`src/rtl/inta_sequencer.sv`:
```
// Interrupt-acknowledge sequencer for an 8259-compatible PIC (8086 two-pulse INTA only).
// Owns INT to the CPU, freezes the resolver, sets/clears ISR bits and steers cascade/data drive.
module inta_sequencer (
  input  logic       CLK,
  input  logic       RST,
  input  logic       INTA_N,
  input  logic       INT_REQ,
  input  logic [2:0] HIGHEST_IR,
  input  logic       SNGL,
  input  logic       SP_EN,
  input  logic [7:0] ICW3,
  input  logic [4:0] ICW2_T,
  input  logic       AEOI,
  input  logic [2:0] CAS_IN,
  output logic       INT,
  output logic       FREEZE,
  output logic [7:0] ISR_SET,
  output logic [7:0] AEOI_CLR,
  output logic [2:0] CAS_OUT,
  output logic       CAS_OE,
  output logic [7:0] DATA_OUT,
  output logic       DATA_OE
);

  typedef enum logic [1:0] {StIdle, StAck1, StGap, StAck2} state_e;

  state_e     state_q, state_d;
  logic       inta_q;
  logic       fall, rise;
  logic [2:0] ir_q, ir_d;
  logic       spur_q, spur_d;
  logic       casc_q, casc_d;
  logic       drive;

  logic       int_d, freeze_d, cas_oe_d, data_oe_d;
  logic [7:0] isr_set_d, aeoi_clr_d, data_out_d;
  logic [2:0] cas_out_d;

  assign fall  = inta_q & ~INTA_N;
  assign rise  = ~inta_q & INTA_N;
  // Single mode, a master whose IR has no slave, or a slave addressed on CAS puts out the vector.
  assign drive = SNGL | (SP_EN & ~casc_q) | (~SP_EN & (CAS_IN == ICW3[2:0]));

  always_ff @(posedge CLK) begin
    if (RST) begin
      state_q <= StIdle;
    end else begin
      state_q <= state_d;
    end
  end

  always_comb begin
    state_d = state_q;
    unique case (state_q)
      StIdle: if (fall) state_d = StAck1;
      StAck1: if (rise) state_d = StGap;
      StGap:  if (fall) state_d = StAck2;
      StAck2: if (rise) state_d = StIdle;
    endcase
  end

  always_comb begin
    ir_d       = ir_q;
    spur_d     = spur_q;
    casc_d     = casc_q;
    int_d      = 1'b0;
    freeze_d   = FREEZE;
    isr_set_d  = 8'h00;
    aeoi_clr_d = 8'h00;
    cas_out_d  = CAS_OUT;
    cas_oe_d   = CAS_OE;
    data_out_d = DATA_OUT;
    data_oe_d  = DATA_OE;
    unique case (state_q)
      StIdle: begin
        int_d = INT_REQ;
        if (fall) begin
          // No request at the first pulse is spurious and answers as IR7.
          spur_d    = ~INT_REQ;
          ir_d      = INT_REQ ? HIGHEST_IR : 3'd7;
          casc_d    = ~SNGL & SP_EN & ICW3[ir_d] & INT_REQ;
          int_d     = 1'b0;
          freeze_d  = 1'b1;
          isr_set_d = INT_REQ ? (8'd1 << ir_d) : 8'h00;
          if (casc_d) begin
            cas_out_d = ir_d;
            cas_oe_d  = 1'b1;
          end
        end
      end
      StAck1: ;
      StGap: begin
        if (fall && drive) begin
          data_oe_d  = 1'b1;
          data_out_d = {ICW2_T, ir_q};
        end
      end
      StAck2: begin
        if (rise) begin
          data_oe_d  = 1'b0;
          cas_oe_d   = 1'b0;
          cas_out_d  = 3'd0;
          freeze_d   = 1'b0;
          aeoi_clr_d = (AEOI && !spur_q) ? (8'd1 << ir_q) : 8'h00;
        end
      end
    endcase
  end

  always_ff @(posedge CLK) begin
    if (RST) begin
      inta_q   <= 1'b1;
      ir_q     <= 3'd0;
      spur_q   <= 1'b0;
      casc_q   <= 1'b0;
      INT      <= 1'b0;
      FREEZE   <= 1'b0;
      ISR_SET  <= 8'h00;
      AEOI_CLR <= 8'h00;
      CAS_OUT  <= 3'd0;
      CAS_OE   <= 1'b0;
      DATA_OUT <= 8'h00;
      DATA_OE  <= 1'b0;
    end else begin
      inta_q   <= INTA_N;
      ir_q     <= ir_d;
      spur_q   <= spur_d;
      casc_q   <= casc_d;
      INT      <= int_d;
      FREEZE   <= freeze_d;
      ISR_SET  <= isr_set_d;
      AEOI_CLR <= aeoi_clr_d;
      CAS_OUT  <= cas_out_d;
      CAS_OE   <= cas_oe_d;
      DATA_OUT <= data_out_d;
      DATA_OE  <= data_oe_d;
    end
  end

endmodule

```
`config.mk`:
```
export PLATFORM = asap7
export DESIGN_NAME = inta_sequencer
export DESIGN_NICKNAME = d
export VERILOG_FILES = /design/src/rtl/inta_sequencer.sv
export SDC_FILE = /design/constraint.sdc
export NUM_CORES = 1
export LEC_CHECK = 0
export BUFFER_PORTS_ARGS = -buffer_cell BUFx4_ASAP7_75t_R
export CAP_MARGIN = 20
export CORE_MARGIN = 3
export CORE_UTILIZATION = 48
export CORNER = WC
export CTS_CLUSTER_DIAMETER = 15
export CTS_CLUSTER_SIZE = 24
export DETAILED_ROUTE_END_ITERATION = 16
export PLACE_DENSITY = 0.89
export SLEW_MARGIN = 10
export SYNTH_ARGS = -nofsm -noshare
export SYNTH_HDL_FRONTEND = slang
export SYNTH_SLANG_ARGS = --single-unit
```
`constraint.sdc`:
```
# times in ps, capacitances in fF
create_clock -name CLK -period 340 [get_ports CLK]
set_clock_uncertainty 10 [all_clocks]
set_input_delay 68 -clock CLK [delete_from_list [all_inputs] [get_ports CLK]]
set_output_delay 68 -clock CLK [all_outputs]
set_load 5 [all_outputs]
```
==> run_results.csv, run 1 <==
group,metric,value,unit
status,status,"finished, violations left",
status,violations,"setup timing",
timing,final_max_slew_viol_count,0,
worst_setup_path,path_depth,5,
placement,dp_hpwl,507,um
clock_network,path_clk_slew,58,ps
placement,place_area,35.2,um^2
cells_and_area,final_cell_mix,"55 x BUFx4, 44 x INVx1, 39 x DFFHQNx1",
timing,tightestPinTransition,78.2,ps
min_path,min_from,"INT_REQ",
cells_and_area,fill_cells,271,
cells_and_area,final_common_cell,"BUFx4",
logic_synthesis,synth_cell_types,33,
cells_and_area,finalInstanceArea,37.6,um^2
power,powerDensity,6070,nW/um^2
worst_setup_path,crit_path_top_delay_cell,"DFFHQNx1",
power,peakVddDrop,1850,uV
floorplanning,fp.dieArea,186,um^2
worst_setup_path,cp_top_family,"simple AND/OR/NAND/NOR gates",
global_routing,grt_pass1_wl,941,um
logic_synthesis,synth-seq-cells,39,
timing,setup_ws,-31.2,ps
clock_network,clock_latency,80,ps
global_routing,grt_overflow_total,0,
worst_setup_path,path_buf_inv,2,
worst_setup_path,cp_cell_sequence,"INVx1 -> AND4x2 -> BUFx6f -> AND5x2 -> AND3x1",
clock_network,cts_made_buffers,5,
route,drt-total-wl,628,um
floorplanning,pin_count,57,
global_routing,grt_max_degree,15,
cells_and_area,layout-drive-gt1-share,0.507,
floorplanning,initial_utilization,0.507,
power,power.leakage,561,nW
route,final_antenna_net_count,0,
placement,place.port_buffers,56,
timing,relSlewSlack,0.756,
placement,place_ws,-48.7,ps
worst_setup_path,arrival,416,ps
logic_synthesis,postSynthCellCount,220,
min_path,holdCritPathClass,"in2reg",
route,route.detailed.drc,0,
worst_setup_path,cp_slowest_stage_delay,108,ps
timing,rsz0062_at_grt,"yes",
floorplanning,die_w,13.6,um
route,wl_per_cell,1.77,um
min_path,whs_path_depth,2,
logic_synthesis,syn_area,27.9,um^2
global_routing,grt_use_total,0.0405,
worst_setup_path,crit_type,"reg2reg",
route,viasPerCell,5.81,
clock_network,clockBufferDepth,2,
worst_setup_path,rr_worst_depth,5,
timing,finalSetupViolations,18,
worst_setup_path,crit_start,"state_q[1]",
worst_setup_path,endpoint_kind,"flop",
clock_network,cts_tree,"built",
timing,tns,-414,ps
worst_setup_path,rr_startpoint,"state_q[1]",
floorplanning,die_y,13.6,um
clock_network,cts-root-buf,"BUFx2",
worst_setup_path,worstPathRequired,385,ps
timing,hold_viol,0,
route,drt_iter0_drc,59,
logic_synthesis,syn_nets,246,
cells_and_area,fin_util,0.682,
logic_synthesis,synth_seq_area_share,0.407,
cells_and_area,area_delta_synth_final,34.7,%
global_routing,grt_pass1_vias,1878,
logic_synthesis,ys_warn_count,1,
timing,period_minus_slack,371,ps
clock_network,ctsHoldBuffers,0,
cells_and_area,n_antenna_cell,0,
cells_and_area,num-nets-final,325,
worst_setup_path,path_max_fanout,5,
clock_network,cts_max_level,2,
route,firstDrtPassIters,4,
placement,globalplace.congestion,0.521,
timing,fin_crit_sh,1.09,
timing,fmax,2690,MHz
route,vias,2056,
worst_setup_path,cp-start-kind,"flop",
clock_network,cts_sinks,39,
floorplanning,rows,27,
floorplanning,coreArea,55.1,um^2
logic_synthesis,syn_area_per_cell,0.127,um^2
job,drv_cap,0,
-- power breakdown --
part / switching (mW) / internal (mW)
combinational: 0.0183 / 0.0220
clock: 0.0341 / 0.0407
sequential: 0.00256 / 0.110
-- metal layers --
layer	part of all wire	wire, um	up-vias	GRT usage
M6	0	0	0	0
M1	-	-	867	-
M5	0.054	34	0	0.0132
M3	0.43	268	127	0.0743
M7	0	0	-	0
M4	0.18	112	28	0.0405
M2	0.34	211	1034	0.0716
-- Yosys cell counts --
master	count	share of area
OR3x1	4	0.013
AO21x2	1	0.0037
OR2x2	6	0.019
AOI211x1	1	0.0063
INVx1	46	0.072
MAJx2	1	0.0047
AO221x1	2	0.010
BUFx4f	1	0.0042
OA211x2	16	0.067
AOI221x1	1	0.0073
DFFHQNx1	39	0.41
BUFx12f	2	0.019
BUFx3	1	0.0031
INVx2	1	0.0021
AND3x1	18	0.056
NOR2x1	5	0.016
AO211x2	2	0.017
XOR2x1	1	0.0063
BUFx2	10	0.026
AND4x1	6	0.022
AOI21x1	2	0.0084
AO21x1	1	0.0031
OR4x1	4	0.015
AND2x2	8	0.025
AND4x2	1	0.0042
AND5x1	4	0.017
OAI21x1	2	0.0084
XNOR2x2	1	0.0057
OA21x2	5	0.018
XOR2x2	2	0.011
NAND2x1	17	0.053
BUFx6f	8	0.042
OA31x2	1	0.0078
-- registers in the layout (all words and copies together) (netlist names) --
register  count
INT           1
ISR_SET       8
state_q       2
AEOI_CLR      8
ir_q          3
casc_q        1
inta_q        1
CAS_OE        1
DATA_OE       1
FREEZE        1
DATA_OUT      8
CAS_OUT       3
spur_q        1
-- per-stage QoR --
stage	total power [mW]	hold slack (ps)	std cells
final	0.228	24.7	354
after global routing	0.234	17.7	354
after CTS	0.226	23.8	349
after detailed placement	0.155	93.2	336
after global placement	0.154	93.6	336
after floorplan	0.142	60.9	220
-- final timing paths --
check	end	slack, ps
worst min-delay path	INT	25
worst min register to register	AEOI_CLR[6]	87
worst max register to register	AEOI_CLR[2]	-31
worst max-delay path	AEOI_CLR[2]	-31
-- timing repair --
item	CTS	global route
pin swaps	7	4
setup buffers	3	5
gates cloned	2	0
resized for setup	4	10
endpoints found under the setup margin	23	29
-- cell families after synthesis --
logic type	share of synthesized area
buffers and inverters	0.168
XOR/XNOR	0.0235
AO/OA/AOI/OAI	0.157
adder cells (fa/ha/maj)	0.00470
AND/OR/NAND/NOR	0.239
flip-flops	0.407
-- worst register-to-register path, stage delays in order, from the launching register on --
cell      delay (ps)
DFFHQNx1         108
INVx1             29
AND4x2            69
BUFx6f            34
AND5x2            57
AND3x1            39
-- cell type report --
cell class              count  area, um^2  share of cell area
clock buffers               8       0.977              0.0260
inverters                  47        2.10              0.0558
multi-input cells         114        12.7               0.339
flip-flops and latches     39        11.4               0.302
well taps                  54        1.57              0.0419
repair buffers             92        8.84               0.235
No activity file was read; power rests on OpenSTA's default activity.
==> run 2: changes to the inputs <==
- CORE_UTILIZATION: 48 -> 40
- PLACE_DENSITY: 0.89 -> 0.79
- SLEW_MARGIN: 10 -> not set
==> run_results.csv, run 2 (synthesis results as in run 1) <==
group,metric,value,unit
global_routing,use_m4,0.0332,
placement,dp_hpwl,523,um
worst_setup_path,rr_startpoint,"state_q[1]",
cells_and_area,top_regs,"AEOI_CLR (8), DATA_OUT (8), ISR_SET (8)",
cells_and_area,multiInputGateArea,12.7,um^2
route,vias,2078,
route,final_antenna_net_count,0,
route,drt-total-wl,650,um
timing,rsz0062_at_grt,"yes",
global_routing,gr-max-usage-layer,"M3",
timing,hold_viol,0,
worst_setup_path,ff2ff_setup_slack,-39,ps
job,drv_cap,0,
route,wl_per_cell,1.77,um
timing,finalSetupViolations,20,
floorplanning,pin_count,57,
floorplanning,coreArea,67.4,um^2
route,viasPerCell,5.65,
worst_setup_path,timing.rr.end,"AEOI_CLR[5]",
cells_and_area,num-nets-final,333,
status,violations,"setup timing",
min_path,holdCritPathClass,"in2reg",
worst_setup_path,endpoint_kind,"flop",
min_path,whs_path_depth,2,
min_path,holdPathEnd,"DATA_OUT[4]",
cells_and_area,area_delta_synth_final,38.5,%
worst_setup_path,rr_worst_depth,5,
timing,period_minus_slack,379,ps
cells_and_area,final_common_cell,"BUFx4",
timing,whs,27.6,ps
clock_network,clockBufferDepth,2,
power,power.leakage,580,nW
cells_and_area,fin_util,0.574,
worst_setup_path,worstPathRequired,390,ps
global_routing,grt_overflow_total,0,
clock_network,cts-root-buf,"BUFx2",
placement,place.port_buffers,56,
route,drt_iter0_drc,49,
global_routing,m3_usage,0.0714,
timing,setup_ws,-39.2,ps
clock_network,cts_max_level,2,
route,route.detailed.drc,0,
timing,relSlewSlack,0.752,
power,powerDensity,6690,nW/um^2
status,status,"finished, violations left",
placement,globalplace.congestion,0.494,
timing,tns,-620,ps
clock_network,cts_tree,"built",
clock_network,cts_sinks,39,
route,firstDrtPassIters,4,
placement,dp.cells,347,
floorplanning,initial_utilization,0.415,
timing,final_max_slew_viol_count,0,
worst_setup_path,crit_path_top_delay_cell,"DFFHQNx1",
cells_and_area,fin_cells,368,
min_path,min_from,"ICW2_T[1]",
global_routing,grt_pass1_wl,1010,um
clock_network,clock_latency,82,ps
worst_setup_path,path_max_fanout,5,
cells_and_area,final_cell_mix,"56 x BUFx4, 44 x INVx1, 41 x BUFx2",
power,peakVddDrop,2500,uV
cells_and_area,n_antenna_cell,0,
timing,tightestPinTransition,79.4,ps
floorplanning,rows,30,
worst_setup_path,crit_type,"reg2reg",
floorplanning,die_y,14.4,um
worst_setup_path,cp_cell_sequence,"INVx1 -> AND4x2 -> BUFx6f -> AND5x2 -> AND3x1",
floorplanning,die_w,14.4,um
global_routing,grt_max_degree,18,
clock_network,path_clk_slew,60,ps
timing,fin_crit_sh,1.12,
floorplanning,fp.dieArea,206,um^2
worst_setup_path,cp-start-kind,"flop",
worst_setup_path,cp_slowest_stage_delay,112,ps
clock_network,cts_made_buffers,5,
timing,fmax,2640,MHz
global_routing,m2_usage,0.0705,
global_routing,grt_pass1_vias,2004,
global_routing,grt_use_total,0.0383,
cells_and_area,seq_area,11.4,um^2
cells_and_area,fill_cells,329,
placement,place_ws,-50.0,ps
worst_setup_path,arrival,429,ps
cells_and_area,layout-drive-gt1-share,0.519,
## run 2: area by class of cell
class / instances / share of cell area
Clock buffer: 8 / 0.0373
Timing Repair Buffer: 100 / 0.240
Tap cell: 60 / 0.0452
Inverter: 47 / 0.0543
Sequential cell: 39 / 0.294
Multi-Input combinational cell: 114 / 0.329
## run 2: routing by layer
metal	part of all wire	wire, um	vias up
M1	-	-	883
M2	0.34	218	1055
M3	0.46	298	109
M4	0.15	100	31
M5	0.049	32	0
M6	0	0	0
M7	0	0	-
## run 2: critical path: cells and delay by family (launching register included)
family	cells	cell delay (ps)
DFF	1	112
buffers and inverters	2	63
and+or+nand+nor	3	171
## run 2: where the power goes
part	switching [mW]	leakage [nW]	internal, mW
logic	0.0183	450	0.0225
registers	0.00255	101	0.110
clock network	0.0371	28.8	0.0675
total	0.0579	580	0.200
## run 2: worst max path at each step
stage	start	end	slack, ps	cells past startpoint
global placement	ICW3[2]	DATA_OUT[4]	-45	6
global route	state_q[1]	AEOI_CLR[5]	-52	5
detailed placement	ICW3[2]	DATA_OUT[5]	-50	6
CTS	state_q[1]	AEOI_CLR[5]	-35	5
finish	state_q[1]	AEOI_CLR[5]	-39	5
floorplan	inta_q	DATA_OUT[6]	-53	8
## run 2: per-stage QoR
step | total power, mW | area, um^2
CTS | 0.257 | 37.8
global route | 0.265 | 38.7
floorplan | 0.142 | 28.4
finish | 0.259 | 38.7
global placement | 0.155 | 35.7
detailed placement | 0.156 | 35.7
## run 2: repair_timing
action	CTS	global route
gates cloned	2	0
setup buffers	4	7
hold buffers	0	0
resized for setup	4	7
endpoints found under the setup margin	21	32
pin swaps	4	5
==> run 3: changes to the inputs <==
- CELL_PAD_IN_SITES_DETAIL_PLACEMENT: not set -> 1
- CELL_PAD_IN_SITES_GLOBAL_PLACEMENT: not set -> 1
- CORE_UTILIZATION: 40 -> 37
- PLACE_DENSITY: 0.79 -> 0.89
==> run_results.csv, run 3 (synthesis results as in run 1) <==
group,metric,value,unit
worst_setup_path,timing.rr.end,"AEOI_CLR[4]",
clock_network,cts-root-buf,"BUFx2",
timing,fmax,2670,MHz
placement,dp_hpwl,576,um
clock_network,path_clk_slew,53,ps
worst_setup_path,ff2ff_setup_slack,-35,ps
floorplanning,rows,31,
worst_setup_path,cp-start-kind,"flop",
cells_and_area,fin_cells,367,
route,m3_length,320,um
route,wl_m4,95,um
global_routing,grt_pass1_vias,2129,
global_routing,grt_use_total,0.0388,
power,finalPower,214,uW
timing,whs,29.7,ps
floorplanning,pin_count,57,
status,violations,"setup timing",
floorplanning,initial_utilization,0.386,
floorplanning,coreArea,72.3,um^2
worst_setup_path,worstPathRequired,386,ps
floorplanning,die_y,14.7,um
timing,relSlewSlack,0.754,
timing,final_max_slew_viol_count,0,
worst_setup_path,endpoint_kind,"flop",
worst_setup_path,crit_type,"reg2reg",
timing,setup_ws,-35.0,ps
placement,dp.cells,349,
clock_network,cts_tree,"built",
worst_setup_path,rr_worst_depth,5,
route,wl_per_cell,1.87,um
clock_network,cts_sinks,39,
placement,place_ws,-55.6,ps
placement,place.port_buffers,56,
timing,period_minus_slack,375,ps
clock_network,cts_max_level,2,
placement,globalplace.congestion,0.506,
global_routing,grt_overflow_total,0,
cells_and_area,n_antenna_cell,0,
cells_and_area,area_delta_synth_final,35.7,%
min_path,holdCritPathClass,"in2reg",
worst_setup_path,arrival,421,ps
clock_network,cts_made_buffers,5,
job,drv_cap,0,
placement,place_area,35.9,um^2
clock_network,clock_latency,79,ps
min_path,min_from,"INT_REQ",
cells_and_area,final_cell_mix,"56 x BUFx4, 44 x INVx1, 39 x DFFHQNx1",
cells_and_area,finalInstanceArea,37.9,um^2
worst_setup_path,rr_startpoint,"state_q[0]",
global_routing,grt_pass1_wl,1050,um
power,power.leakage,557,nW
cells_and_area,layout-drive-gt1-share,0.518,
min_path,holdPathEnd,"INT",
route,route.detailed.drc,0,
timing,fin_crit_sh,1.10,
power,peakVddDrop,2020,uV
route,drt-m2-wl,242,um
cells_and_area,final_common_cell,"BUFx4",
floorplanning,fp.dieArea,216,um^2
route,final_antenna_net_count,0,
route,drt_iter0_drc,39,
min_path,whs_path_depth,2,
route,firstDrtPassIters,3,
power,powerDensity,5660,nW/um^2
worst_setup_path,path_max_fanout,5,
floorplanning,die_w,14.7,um
route,vias,2049,
timing,hold_viol,0,
clock_network,clockBufferDepth,2,
timing,finalSetupViolations,20,
route,viasPerCell,5.58,
cells_and_area,num-nets-final,330,
global_routing,grt_max_degree,13,
timing,tightestPinTransition,78.6,ps
route,drt-total-wl,688,um
status,status,"finished, violations left",
timing,rsz0062_at_grt,"yes",
cells_and_area,top_regs,"AEOI_CLR (8), DATA_OUT (8), ISR_SET (8)",
-- run 3: cell types whose count changed in the layout (fill, tap and decap cells not counted), sizes merged --
cell  before  now
BUF      108  104
INV       47   48
-- run 3: layout make-up --
cell class	instances	area, um^2
clock buffer	7	0.685
clock inverter	1	0.0729
fill	511	34.4
inverter	47	2.10
multi-input combinational	114	12.7
sequential	39	11.4
tap	62	1.81
timing repair buffer	97	9.10
-- run 3: layer usage --
metal  global-route usage  share of wire
M5                 0.0161          0.044
M7                      0              0
M3                 0.0771           0.47
M4                 0.0297           0.14
M6                      0              0
M2                 0.0670           0.35
-- run 3: worst max-delay path, cell delays in order (launching register included) --
cell,delay (ps)
DFFHQNx1,110
INVx2,26
AND4x2,69
BUFx6f,35
AND5x2,62
AND3x1,40
-- run 3: how the worst max path moves through the flow --
stage                     startpoint     endpoint  slack [ps]  cells past startpoint
final                     state_q[0]  AEOI_CLR[4]         -35                      5
after global placement       ICW3[2]  DATA_OUT[3]         -45                      6
after CTS                 state_q[1]  DATA_OUT[2]         -31                      5
after floorplan               inta_q  DATA_OUT[6]         -53                      8
after detailed placement     ICW3[2]  DATA_OUT[2]         -56                      6
after global routing      state_q[0]  AEOI_CLR[4]         -45                      5
-- run 3: through the flow --
step | util | setup TNS, ps
after floorplan | - | -380
after global placement | 0.496 | -749
after detailed placement | 0.496 | -904
after CTS | 0.514 | -497
after global routing | 0.524 | -638
final | 0.524 | -425
-- run 3: where the power goes --
group | leakage, nW | internal (mW) | switching [mW] | total [mW]
sequential | 101 | 0.110 | 0.00262 | 0.113
clock | 11.9 | 0.0266 | 0.0335 | 0.0601
combinational | 444 | 0.0223 | 0.0187 | 0.0414
-- run 3: timing repair --
item / 4_1_cts / 5_1_grt
endpoints found under the setup margin: 22 / 29
hold buffers: 0 / 0
resized for setup: 5 / 8
pin swaps: 4 / 6
cloned: 2 / 0
setup buffers: 4 / 4
